--- src/rtl/rr_mux_reg.sv ---
// N-to-1 valid/ready multiplexer with a single registered output stage.
// Channel choice is either a fixed select or round-robin among valid inputs.
module rr_mux_reg #(
    parameter int  N     = 8,
    parameter int  WIDTH = 8,
    localparam int SEL_W = $clog2(N)
) (
    input  logic               clk,
    input  logic               rst_n,
    input  logic               mode,
    input  logic [SEL_W-1:0]   sel,
    input  logic [N*WIDTH-1:0] in_data,
    input  logic [N-1:0]       in_valid,
    output logic [N-1:0]       in_ready,
    output logic [WIDTH-1:0]   out_data,
    output logic               out_valid,
    input  logic               out_ready,
    output logic [SEL_W-1:0]   out_chan
);

    logic [WIDTH-1:0] r_out_data;
    logic             r_out_valid;
    logic [SEL_W-1:0] r_out_chan;
    logic [SEL_W-1:0] r_rr_ptr;

    logic             w_load_en;
    logic             w_found;
    logic [SEL_W-1:0] w_grant;
    logic [N-1:0]     w_ready;
    logic             w_xfer;
    logic [WIDTH-1:0] w_data;
    logic [SEL_W-1:0] w_chan;

    assign w_load_en = !r_out_valid || out_ready;

    // Search starts one past the last granted channel and wraps.
    always_comb begin
        w_found = 1'b0;
        w_grant = '0;
        for (int k = 1; k <= N; k++) begin
            if (!w_found && in_valid[(int'(r_rr_ptr) + k) % N]) begin
                w_found = 1'b1;
                w_grant = SEL_W'((int'(r_rr_ptr) + k) % N);
            end
        end
    end

    // An out-of-range sel matches no channel, so nothing is offered.
    always_comb begin
        w_ready = '0;
        if (rst_n && w_load_en) begin
            for (int i = 0; i < N; i++) begin
                if (mode) begin
                    if (w_found && int'(w_grant) == i) w_ready[i] = 1'b1;
                end else begin
                    if (int'(sel) == i) w_ready[i] = 1'b1;
                end
            end
        end
    end

    assign w_xfer = |(w_ready & in_valid);

    always_comb begin
        w_data = '0;
        w_chan = '0;
        for (int i = 0; i < N; i++) begin
            if (w_ready[i]) begin
                w_data = in_data[i*WIDTH +: WIDTH];
                w_chan = SEL_W'(i);
            end
        end
    end

    always_ff @(posedge clk or negedge rst_n) begin
        if (!rst_n) begin
            r_out_data  <= '0;
            r_out_valid <= 1'b0;
            r_out_chan  <= '0;
            r_rr_ptr    <= SEL_W'(N - 1);
        end else if (w_load_en) begin
            if (w_xfer) begin
                r_out_data  <= w_data;
                r_out_chan  <= w_chan;
                r_out_valid <= 1'b1;
                if (mode) r_rr_ptr <= w_chan;
            end else begin
                r_out_valid <= 1'b0;
            end
        end
    end

    assign in_ready  = w_ready;
    assign out_data  = r_out_data;
    assign out_valid = r_out_valid;
    assign out_chan  = r_out_chan;

endmodule

--- config.mk ---
export PLATFORM = asap7
export DESIGN_NAME = rr_mux_reg
export DESIGN_NICKNAME = d
export VERILOG_FILES = /design/src/rtl/rr_mux_reg.sv
export SDC_FILE = /design/constraint.sdc
export NUM_CORES = 1
export LEC_CHECK = 0
export ABC_AREA = 0
export BUFFER_PORTS_ARGS = -buffer_cell BUFx2_ASAP7_75t_R
export CAP_MARGIN = 5
export CORE_MARGIN = 1
export CORE_UTILIZATION = 45
export CORNER = BC
export DETAILED_ROUTE_END_ITERATION = 6
export GPL_TIMING_DRIVEN = 1
export MAX_ROUTING_LAYER = M5
export PLACE_DENSITY = 0.78
export SETUP_SLACK_MARGIN = 20.0
export SLEW_MARGIN = 10
export SYNTH_ARGS = -nofsm -noshare
export SYNTH_HDL_FRONTEND = slang
export SYNTH_SLANG_ARGS = --single-unit
export TNS_END_PERCENT = 1
--- constraint.sdc ---
# times in ps, capacitances in fF
create_clock -name clk -period 852 [get_ports clk]
set_input_delay 85.2 -clock clk [delete_from_list [all_inputs] [get_ports clk]]
set_output_delay 85.2 -clock clk [all_outputs]
set_load 0.5 [all_outputs]
==> results of run 1 <==
[sequential cells by signal (all words and copies together) (netlist names)]
| signal | flops |
|---|---|
| out_chan | 3 |
| r_rr_ptr | 3 |
| out_data | 8 |
| out_valid | 1 |
[metrics by stage]
step	utilization [%]	worst slack [ps]	cell area (µm²)	std cells	hold slack, ps
floorplan	-	448	35.5	301	39.1
global placement	56.3	361	42.5	444	41.1
detailed placement	56.3	356	42.5	444	41.2
CTS	56.7	324	42.8	448	41.4
global route	56.7	302	42.8	448	42.3
finish	56.7	312	42.8	448	41.0
[placed cells by master (no fill, tap or decap), types with 4 or more instances in the layout]
| cell | netlist | layout |
|---|---|---|
| OR3x1 | 14 | 14 |
| OA31x2 | 6 | 6 |
| TIEHIx1 | 1 | 15 |
| NOR3x1 | 5 | 5 |
| AND3x1 | 4 | 4 |
| INVx1 | 29 | 29 |
| BUFx2 | 8 | 101 |
| OA211x2 | 23 | 23 |
| AO33x2 | 4 | 4 |
| NOR2x1 | 5 | 5 |
| AOI22x1 | 5 | 5 |
| XNOR2x2 | 5 | 5 |
| OR5x1 | 8 | 8 |
| OA21x2 | 14 | 14 |
| AND4x1 | 5 | 5 |
| OR4x1 | 6 | 6 |
| NAND2x1 | 22 | 22 |
| AO32x1 | 36 | 36 |
| AO31x2 | 6 | 6 |
| AND2x2 | 26 | 26 |
| AO21x1 | 7 | 7 |
| DFFASRHQNx1 | 15 | 15 |
[critical path, stage by stage, from the launching register on]
cell	delay (ps)
DFFASRHQNx1	122
NAND2x1	37
OA211x2	31
OR3x2	21
AND4x1	41
AND4x1	36
AOI221x1	30
AO33x2	46
AND2x2	26
BUFx2	18
[worst paths after layout]
check / from / endpoint / slack [ps] / cells past startpoint
worst max-delay path: r_rr_ptr[1] / in_ready[6] / 312 / 9
worst min-delay path: out_valid / out_valid / 41 / 1
worst max register to register: r_rr_ptr[1] / r_rr_ptr[0] / 343 / 12
worst min register to register: out_valid / out_valid / 41 / 1
max in group asynchronous: rst_n / r_rr_ptr[1] / 767 / 1
min in group asynchronous: rst_n / out_data[1] / 55 / 1
[final cells by class]
cell class                      count  share of cell area (%)
Sequential cell                    15                    13.3
Inverter                           30                    3.10
Clock inverter                      1                   0.204
Clock buffer                        3                   0.511
Tap cell                           64                    4.36
Multi-Input combinational cell    222                    60.3
Tie cell                           15                    1.53
Timing Repair Buffer               98                    16.7
[cells by family after synthesis]
group / count (synthesis) / share of synthesized area (%)
other cells: 1 / 0.125
buf+inv: 49 / 9.57
flops: 15 / 16.3
xor+xnor: 6 / 2.76
simple gates: 105 / 29.6
compound gates: 111 / 41.6
[metal layers]
layer | vias up | wire length [µm] | track usage (%)
M1 | 1317 | - | -
M2 | 1812 | 320 | 23.2
M3 | 341 | 469 | 20.6
M4 | 98 | 137 | 3.71
M5 | 0 | 101 | 3.96
M6 | 0 | 0 | -
M7 | - | 0 | -
==> metrics.md, run 1 <==
| Metric | Value |
|---|---|
| Max_cap viols | `0` |
| Post-synth top area share | `16.3%` |
| Worst Path Max Fanout | `36` |
| H-tree levels | `1` |
| Share of cells above drive strength 1 | `a little over 50%` |
| Relative slew slack | `32.5%` |
| Initial Utilization | `46.2%` |
| Top cells by area, synth | `DFFASRHQNx1, AO32x1, OA211x2` |
| Cells after Synth | `287` |
| Synth unique cells | `38` |
| Setup Skew | `2.84 ps` |
| FILL cells | `422` |
| Footprint of the multi-input gates | `25.8 µm²` |
| Critical Path RT | `767 ps` |
| Max-slew violations | `0` |
| Num Clock Sinks | `15` |
| Post-CTS setup buffers | `0` |
| Startpoint Class | `flip-flop` |
| DRT iter0 DRCs | `approximately 100` |
| Final worst path period share | `63.4%` |
| Status | `complete, no violations` |
| First-pass GRT wire length | `1570 µm` |
| Synth-to-layout area growth | `22.7%` |
| Vias in the first global route | `3364` |
| Post-CTS Hold Buffers | `0` |
| Die W | `10.8 µm` |
| Final HPWL DP | `834 µm` |
| Initial DRT Pass Iterations | `4` |
| Port bufs | `98` |
| Per-cell routed wire length | `2.29 µm` |
| Largest net degree at the start of global routing | `between 50 and 60` |
| Antenna Nets Post-Route | `0` |
| DR vias/cell | `7.96` |
| Core Area | `~76 µm²` |
| Synth area leader | `DFFASRHQNx1` |
| FF+latch count, synth | `15` |
| Synth warn | `1` |
| Root Driver | `BUFx2` |
| GPL Wtd Cong | `just under 0.7` |
| Overall routing resource usage | `between 10% and 20%` |
| # setup viols final | `0` |
| # resized after CTS | `0` |
| Clock-pin slew on the worst setup and hold paths | `23 ps` |
| Most frequent cell after synthesis | `AO32x1` |
| Critical path endpoint category | `primary output` |
| Crit path kind | `flip-flop to primary output` |
| Post-Syn Area | `between 30 and 40 µm²` |
| Reg area | `roughly 5.7 µm²` |
| Global-route congestion overflow total | `0` |
| Sequential fraction of the synthesis area | `16.3%` |
| Top post-synthesis cells by count | `AO32x1, INVx1, AND2x2` |
| Total Negative Setup Slacks | `0 ps` |
| Routed via count | `3568` |
| Final Hold Vio Count | `0` |
| Min Tclk post-route | `540 ps` |
| TritonCTS clock tree | `done` |
| Worst skew pair latency | `33 ps` |
| Async SR Flop Fraction | `100%` |
| Predominant post-synthesis flop cell | `DFFASRHQNx1` |
| Detailed-route wire length | `1030 µm` |
| Worst Hold Class | `flip-flop to flip-flop` |
| DRC | `0` |
| TritonCTS Buffers | `3` |
| Synthesized area per cell | `around 0.12 µm²` |
| Buffer levels on the longest clock path | `2` |
| I/O pin count | `99` |
| Die footprint | `between 100 and 150 µm²` |
| Site Rows | `32` |
| Fmax | `about 1.9 GHz` |
| Critical Path AT | `455 ps` |
| Final net count | `464` |
| Antenna cell count | `0` |
| Slew @ Worst Pin | `216 ps` |
| DIE HEIGHT | `between 10 and 15 µm` |
| RSZ-0062 raised after global routing | `no` |
Power of run 1 is not shown: default switching activity piles up to over one toggle a cycle in this logic, so the estimate is an artifact.
==> run 2, diff against run 1 <==
--- a/config.mk
+++ b/config.mk
@@ -14,7 +14,7 @@
 export DETAILED_ROUTE_END_ITERATION = 6
 export GPL_TIMING_DRIVEN = 1
 export MAX_ROUTING_LAYER = M5
-export PLACE_DENSITY = 0.78
+export PLACE_DENSITY = 0.81
 export SETUP_SLACK_MARGIN = 20.0
 export SLEW_MARGIN = 10
 export SYNTH_ARGS = -nofsm -noshare
==> constraint.sdc (replaced) <==
# times in ps, capacitances in fF
create_clock -name clk -period 485 [get_ports clk]
set_input_delay 48.5 -clock clk [delete_from_list [all_inputs] [get_ports clk]]
set_output_delay 48.5 -clock clk [all_outputs]
set_load 0.5 [all_outputs]
==> run 2 against run 1 <==
Wire length decreased by 2.6%. Largest cell class unchanged. Flip-flop and latch count stayed put. Clock-buffer cell count up 1. Clock skew shrank 1.1 ps. Sequential share of layout area is 0.076 points lower. Global-route usage decreased by 0.47 points. Die area unchanged. Worst setup slack got worse by 270 ps. Non-clock buffer count rose by 3. Cell count increased by 0.67%. Critical path depth up 4. First-iteration DRC count fell by 32%.
==> metrics.md, run 2 (synthesis gave the netlist of run 1 again) <==
| Metric | Value |
|---|---|
| # setup viols final | `0 (unchanged)` |
| Critical Path RT | `504 ps (was 767 ps)` |
| Startpoint Class | `flip-flop (unchanged)` |
| RSZ-0062 raised after global routing | `no (unchanged)` |
| Final worst path period share | `92.3%` |
| Num Clock Sinks | `15 (unchanged)` |
| Synth-to-layout area growth | `23.4% (was 22.7%)` |
| Clock-pin slew on the worst setup and hold paths | `19 ps (was 23 ps)` |
| Worst setup startpoint | `r_rr_ptr[1] (unchanged)` |
| Final Hold Vio Count | `0 (unchanged)` |
| Routed length on M4 | `118 µm (was 137 µm)` |
| Slew @ Worst Pin | `124 ps (was 216 ps)` |
| Worst Path Max Fanout | `36 (unchanged)` |
| Detailed-route wire length | `1000 µm (was 1030 µm)` |
| Post-route cell area | `43.1 µm² (was 42.8 µm²)` |
| Setup Skew | `1.77 ps (was 2.84 ps)` |
| Die W | `10.8 µm (unchanged)` |
| Max reg flops | `8 (unchanged)` |
| Antenna Nets Post-Route | `0 (unchanged)` |
| Fin cells | `451 (was 448)` |
| Dpl cells | `447 (was 444)` |
| Worst Hold Class | `input pin to async pin (was flip-flop to flip-flop)` |
| # resized after CTS | `0 (unchanged)` |
| Routing usage on M3 | `21.0% (was 20.6%)` |
| DIE HEIGHT | `10.8 µm (unchanged)` |
| Placed inst area | `42.8 µm² (was 42.5 µm²)` |
| Worst skew pair latency | `31 ps (was 33 ps)` |
| Share of cells above drive strength 1 | `51.4% (was 51.0%)` |
| Max stage delay on crit path | `55 ps (was 122 ps)` |
| Status | `complete, no violations (unchanged)` |
| Buffer levels on the longest clock path | `2 (unchanged)` |
| DRT iter0 DRCs | `70 (was 103)` |
| Per-cell routed wire length | `2.22 µm (was 2.29 µm)` |
| Critical path endpoint category | `flip-flop (was primary output)` |
| Initial DRT Pass Iterations | `4 (unchanged)` |
| Min Tclk post-route | `448 ps` |
| RR Startpoint | `r_rr_ptr[1] (unchanged)` |
| Global-route congestion overflow total | `0 (unchanged)` |
| DRC | `0 (unchanged)` |
| TritonCTS clock tree | `done (unchanged)` |
| Reg-to-reg endpoint | `out_data[0] (was r_rr_ptr[0])` |
| Post-CTS Hold Buffers | `0 (unchanged)` |
| Post-CTS setup buffers | `0 (unchanged)` |
| Commonest cells after routing, fill and taps aside | `BUFx2, AO32x1, INVx1, AND2x2, OA211x2 (unchanged)` |
| WP depth | `13 (was 9)` |
| I/O pin count | `99 (unchanged)` |
| H-tree levels | `1 (unchanged)` |
| Crit path to | `out_data[0] (was in_ready[6])` |
| Worst Reg-to-Reg Cells | `13 (was 12)` |
| Initial Utilization | `46.2% (unchanged)` |
| Worst Path Buf+Inv | `1 (unchanged)` |
| Hold WS | `20.5 ps (was 41.0 ps)` |
| Root Driver | `BUFx2 (unchanged)` |
| Crit path kind | `flip-flop to flip-flop (was flip-flop to primary output)` |
| Site Rows | `32 (unchanged)` |
| Max-slew violations | `0 (unchanged)` |
| GPL Wtd Cong | `0.658 (was 0.687)` |
| Overall routing resource usage | `13.3% (was 13.7%)` |
| Antenna cell count | `0 (unchanged)` |
| Routed via count | `3557 (was 3568)` |
| Relative slew slack | `61.3% (was 32.5%)` |
| Fmax | `2.23 GHz` |
| Core Area | `75.6 µm² (unchanged)` |
| Crit-path cells | `BUFx3 > NOR2x1 > XNOR2x2 > OR3x1 > AND4x1 > OA211x2 > NOR2x1 > AOI221x1 > AO33x2 > AOI22x1 > AND4x1 > OR5x1 > OA21x2 (was NAND2x1 > OA211x2 > OR3x2 > AND4x1 > AND4x1 > AOI221x1 > AO33x2 > AND2x2 > BUFx2)` |
| Delay-heaviest family, CP | `simple AND/OR/NAND/NOR gates (unchanged)` |
| Slowest-stage cell, CP | `AND4x1 (was DFFASRHQNx1)` |
| First-pass GRT wire length | `1520 µm (was 1570 µm)` |
| Largest net degree at the start of global routing | `53 (unchanged)` |
| Commonest non-fill, non-tap cell in the layout | `BUFx2 (unchanged)` |
| Max_cap viols | `0 (unchanged)` |
| GR Layer Usage M2 | `21.9% (was 23.2%)` |
| Final HPWL DP | `805 µm (was 834 µm)` |
| Critical Path AT | `467 ps (was 455 ps)` |
| Setup slack, reg-to-reg | `37 ps (was 343 ps)` |
| Final net count | `467 (was 464)` |
| Die footprint | `117 µm² (unchanged)` |
| M4 global-route usage | `2.50% (was 3.71%)` |
| Most used routing layer | `M2 (unchanged)` |
| DR WL M3 | `471 µm (was 469 µm)` |
| Vias in the first global route | `3346 (was 3364)` |
| Total Negative Setup Slacks | `0 ps (unchanged)` |
| WL M2 | `312 µm (was 320 µm)` |
| Port bufs | `98 (unchanged)` |
| DR vias/cell | `7.89 (was 7.96)` |
| TritonCTS Buffers | `3 (unchanged)` |
[run 2: cell count changes in the layout (fill, tap and decap cells not counted)]
| cell | change |
|---|---|
| BUFx2 | +1 |
| INVx4 | -1 |
| BUFx3 | +3 |
[run 2: worst min-delay path by stage]
stage | startpoint | to | slack, ps | cells after the start
global route | rst_n | out_data[5] | 20 | 1
finish | rst_n | out_data[5] | 21 | 1
detailed placement | out_valid | out_valid | 41 | 1
floorplan | rst_n | r_rr_ptr[0] | 23 | 0
global placement | out_valid | out_valid | 41 | 1
CTS | rst_n | out_data[5] | 21 | 1
[run 2: worst register-to-register path, delay by kind of cell (launching register included)]
family                    cells  stage delay, ps
AOI/OAI and AO/OA             5             144
DFF                           1              40
and+or+nand+nor               6             184
xor gates and xnor gates      1              29
buffers and inverters         1              38
[run 2: cell type report]
class                      instances  area [µm²]
tie                               15       0.656
inverter                          30        1.33
tap                               64        1.87
timing repair buffer             101        7.41
sequential                        15        5.69
clock buffer                       4       0.292
fill                             423        32.5
multi-input combinational        222        25.8
[run 2: layer usage]
metal  vias up  part of all wire (%)
M7           -                     0
M6           0                     0
M5           0                   9.9
M4          91                    12
M3         340                    47
M2        1803                    31
M1        1323                     -
[run 2: through the flow]
stage	utilization (%)	setup WS, ps
5_1_grt	57.0	30.7
6_report	57.0	37.3
3_3_place_gp	56.6	53.9
4_1_cts	57.0	46.4
2_1_floorplan	-	91.6
3_5_place_dp	56.6	48.4
Power of run 2 is left out for the same reason.
==> run 3, diff against run 2 <==
--- a/config.mk
+++ b/config.mk
@@ -14,7 +14,7 @@
 export DETAILED_ROUTE_END_ITERATION = 6
 export GPL_TIMING_DRIVEN = 1
 export MAX_ROUTING_LAYER = M5
-export PLACE_DENSITY = 0.81
+export PLACE_DENSITY = 0.78
 export SETUP_SLACK_MARGIN = 20.0
 export SLEW_MARGIN = 10
 export SYNTH_ARGS = -nofsm -noshare
==> constraint.sdc (replaced) <==
# times in ps, capacitances in fF
create_clock -name clk -period 510 [get_ports clk]
set_input_delay 51 -clock clk [delete_from_list [all_inputs] [get_ports clk]]
set_output_delay 51 -clock clk [all_outputs]
set_load 2 [all_outputs]
==> run 3 against run 2 <==
Clock-buffer cell count did not move. Non-clock buffer count is 1 lower. First-iteration DRC count rose by 96%. Design area up 0.17%. Cell count shrank 0.22%. Hold slack improved by 0.32 ps. Sequential share of layout area about the same. Clock skew grew 0.60 ps. Core utilization rose by 0.097 points. Fmax up 1.0%. Die area unchanged.
==> metrics.md, run 3 (synthesis gave the netlist of run 1 again) <==
| Metric | Value |
|---|---|
| Status | `complete, no violations (unchanged)` |
| Overall routing resource usage | `13.4% (was 13.3%)` |
| Total Negative Setup Slacks | `0 ps (unchanged)` |
| Reg area | `5.69 µm² (unchanged)` |
| Per-cell routed wire length | `2.24 µm (was 2.22 µm)` |
| Setup WS pre-CTS | `75.4 ps (was 48.4 ps)` |
| Footprint of the multi-input gates | `25.8 µm² (unchanged)` |
| # setup viols final | `0 (unchanged)` |
| Slew @ Worst Pin | `122 ps (was 124 ps)` |
| Initial DRT Pass Iterations | `5 (was 4)` |
| Routed length on M4 | `114 µm (was 118 µm)` |
| Global-route congestion overflow total | `0 (unchanged)` |
| Antenna Nets Post-Route | `0 (unchanged)` |
| Post-CTS Hold Buffers | `0 (unchanged)` |
| Num Clock Sinks | `15 (unchanged)` |
| FILL cells | `433 (was 423)` |
| Largest net degree at the start of global routing | `53 (unchanged)` |
| Site Rows | `32 (unchanged)` |
| Critical Path AT | `463 ps (was 467 ps)` |
| Relative slew slack | `62.0% (was 61.3%)` |
| Die W | `10.8 µm (unchanged)` |
| First-pass GRT wire length | `1540 µm (was 1520 µm)` |
| Synth-to-layout area growth | `23.6% (was 23.4%)` |
| DR WL M3 | `461 µm (was 471 µm)` |
| DR vias/cell | `7.97 (was 7.89)` |
| Worst Hold Class | `input pin to async pin (unchanged)` |
| Port bufs | `98 (unchanged)` |
| Max_cap viols | `0 (unchanged)` |
| Final HPWL DP | `816 µm (was 805 µm)` |
| PnR worst setup slack | `66.9 ps (was 37.3 ps)` |
| DRC | `0 (unchanged)` |
| Final worst path period share | `86.9% (was 92.3%)` |
| Buffer levels on the longest clock path | `2 (unchanged)` |
| Final Hold Vio Count | `0 (unchanged)` |
| DIE HEIGHT | `10.8 µm (unchanged)` |
| Share of cells above drive strength 1 | `51.3% (was 51.4%)` |
| Root Driver | `BUFx2 (unchanged)` |
| WL M2 | `322 µm (was 312 µm)` |
| Core Area | `75.6 µm² (unchanged)` |
| Setup Skew | `2.37 ps (was 1.77 ps)` |
| Final net count | `466 (was 467)` |
| Setup slack, reg-to-reg | `67 ps (was 37 ps)` |
| Worst skew pair latency | `32 ps (was 31 ps)` |
| H-tree levels | `1 (unchanged)` |
| Fin cells | `450 (was 451)` |
| I/O pin count | `99 (unchanged)` |
| Min Tclk post-route | `443 ps (was 448 ps)` |
| Detailed-route wire length | `1010 µm (was 1000 µm)` |
| Post-CTS setup buffers | `0 (unchanged)` |
| Vias in the first global route | `3329 (was 3346)` |
| Critical path endpoint category | `flip-flop (unchanged)` |
| Crit path kind | `flip-flop to flip-flop (unchanged)` |
| Die footprint | `117 µm² (unchanged)` |
| RSZ-0062 raised after global routing | `no (unchanged)` |
| DRT iter0 DRCs | `137 (was 70)` |
| Max-slew violations | `0 (unchanged)` |
| Commonest cells after routing, fill and taps aside | `BUFx2, AO32x1, INVx1, AND2x2, OA211x2 (unchanged)` |
| Worst Path Max Fanout | `36 (unchanged)` |
| GPL Wtd Cong | `0.677 (was 0.658)` |
| Fmax | `2.26 GHz (was 2.23 GHz)` |
| TritonCTS clock tree | `done (unchanged)` |
| Routed via count | `3588 (was 3557)` |
| Post-route cell area | `43.1 µm² (about the same)` |
| # resized after CTS | `0 (unchanged)` |
| Critical Path RT | `530 ps (was 504 ps)` |
| Crit-path cells | `BUFx3 > NOR2x1 > XNOR2x2 > OR3x1 > AND4x1 > OA211x2 > NOR2x1 > AOI221x1 > AO33x2 > AOI22x1 > AND4x1 > OR5x1 > OA21x2 (unchanged)` |
| Antenna cell count | `0 (unchanged)` |
| Max stage delay on crit path | `57 ps (was 55 ps)` |
| Initial Utilization | `46.2% (unchanged)` |
| Placed inst area | `42.7 µm² (was 42.8 µm²)` |
| Dpl cells | `446 (was 447)` |
| TritonCTS Buffers | `3 (unchanged)` |
| Startpoint Class | `flip-flop (unchanged)` |
| Clock-pin slew on the worst setup and hold paths | `21 ps (was 19 ps)` |
| Slowest-stage cell, CP | `AND4x1 (unchanged)` |
| Max reg flops | `8 (unchanged)` |
| Commonest non-fill, non-tap cell in the layout | `BUFx2 (unchanged)` |
==> run 3: cell types whose count changed in the layout (fill, tap and decap cells not counted), sizes merged <==
cell  before  now
BUF      105  104
==> run 3: layout make-up <==
type                            count  area share [%]
Tap cell                           64            4.33
Timing Repair Buffer              100            17.0
Tie cell                           15            1.52
Clock buffer                        4            1.05
Inverter                           30            3.08
Multi-Input combinational cell    222            59.9
Sequential cell                    15            13.2
==> run 3: metal layers <==
metal	share of wire (%)	vias up	GRT usage, %
M1	-	1321	-
M5	11	0	4.52
M3	46	337	20.4
M6	0	0	-
M4	11	107	1.89
M2	32	1823	23.5
M7	0	-	-
==> run 3: through the flow <==
stage	util, %	hold slack, ps
after floorplan	-	25.2
after global placement	56.5	41.1
after detailed placement	56.5	41.2
after CTS	57.1	22.0
after global routing	57.1	21.7
final	57.1	20.8
==> run 3: worst paths after layout <==
check	startpoint	to	cells past startpoint
worst max-delay path	r_rr_ptr[1]	out_data[0]	13
worst min-delay path	rst_n	out_data[1]	1
worst max register to register	r_rr_ptr[1]	out_data[0]	13
worst min register to register	out_valid	out_valid	1
max in group asynchronous	rst_n	r_rr_ptr[1]	1
min in group clk	out_ready	out_valid	2
==> run 3: worst max-delay path: cells and delay by family (launching register included) <==
kind,cells,cell delay (ps)
flops,1,41
xor+xnor,1,29
simple gates,6,173
compound gates,5,140
buf+inv,1,37
Power of run 3 is left out for the same reason.
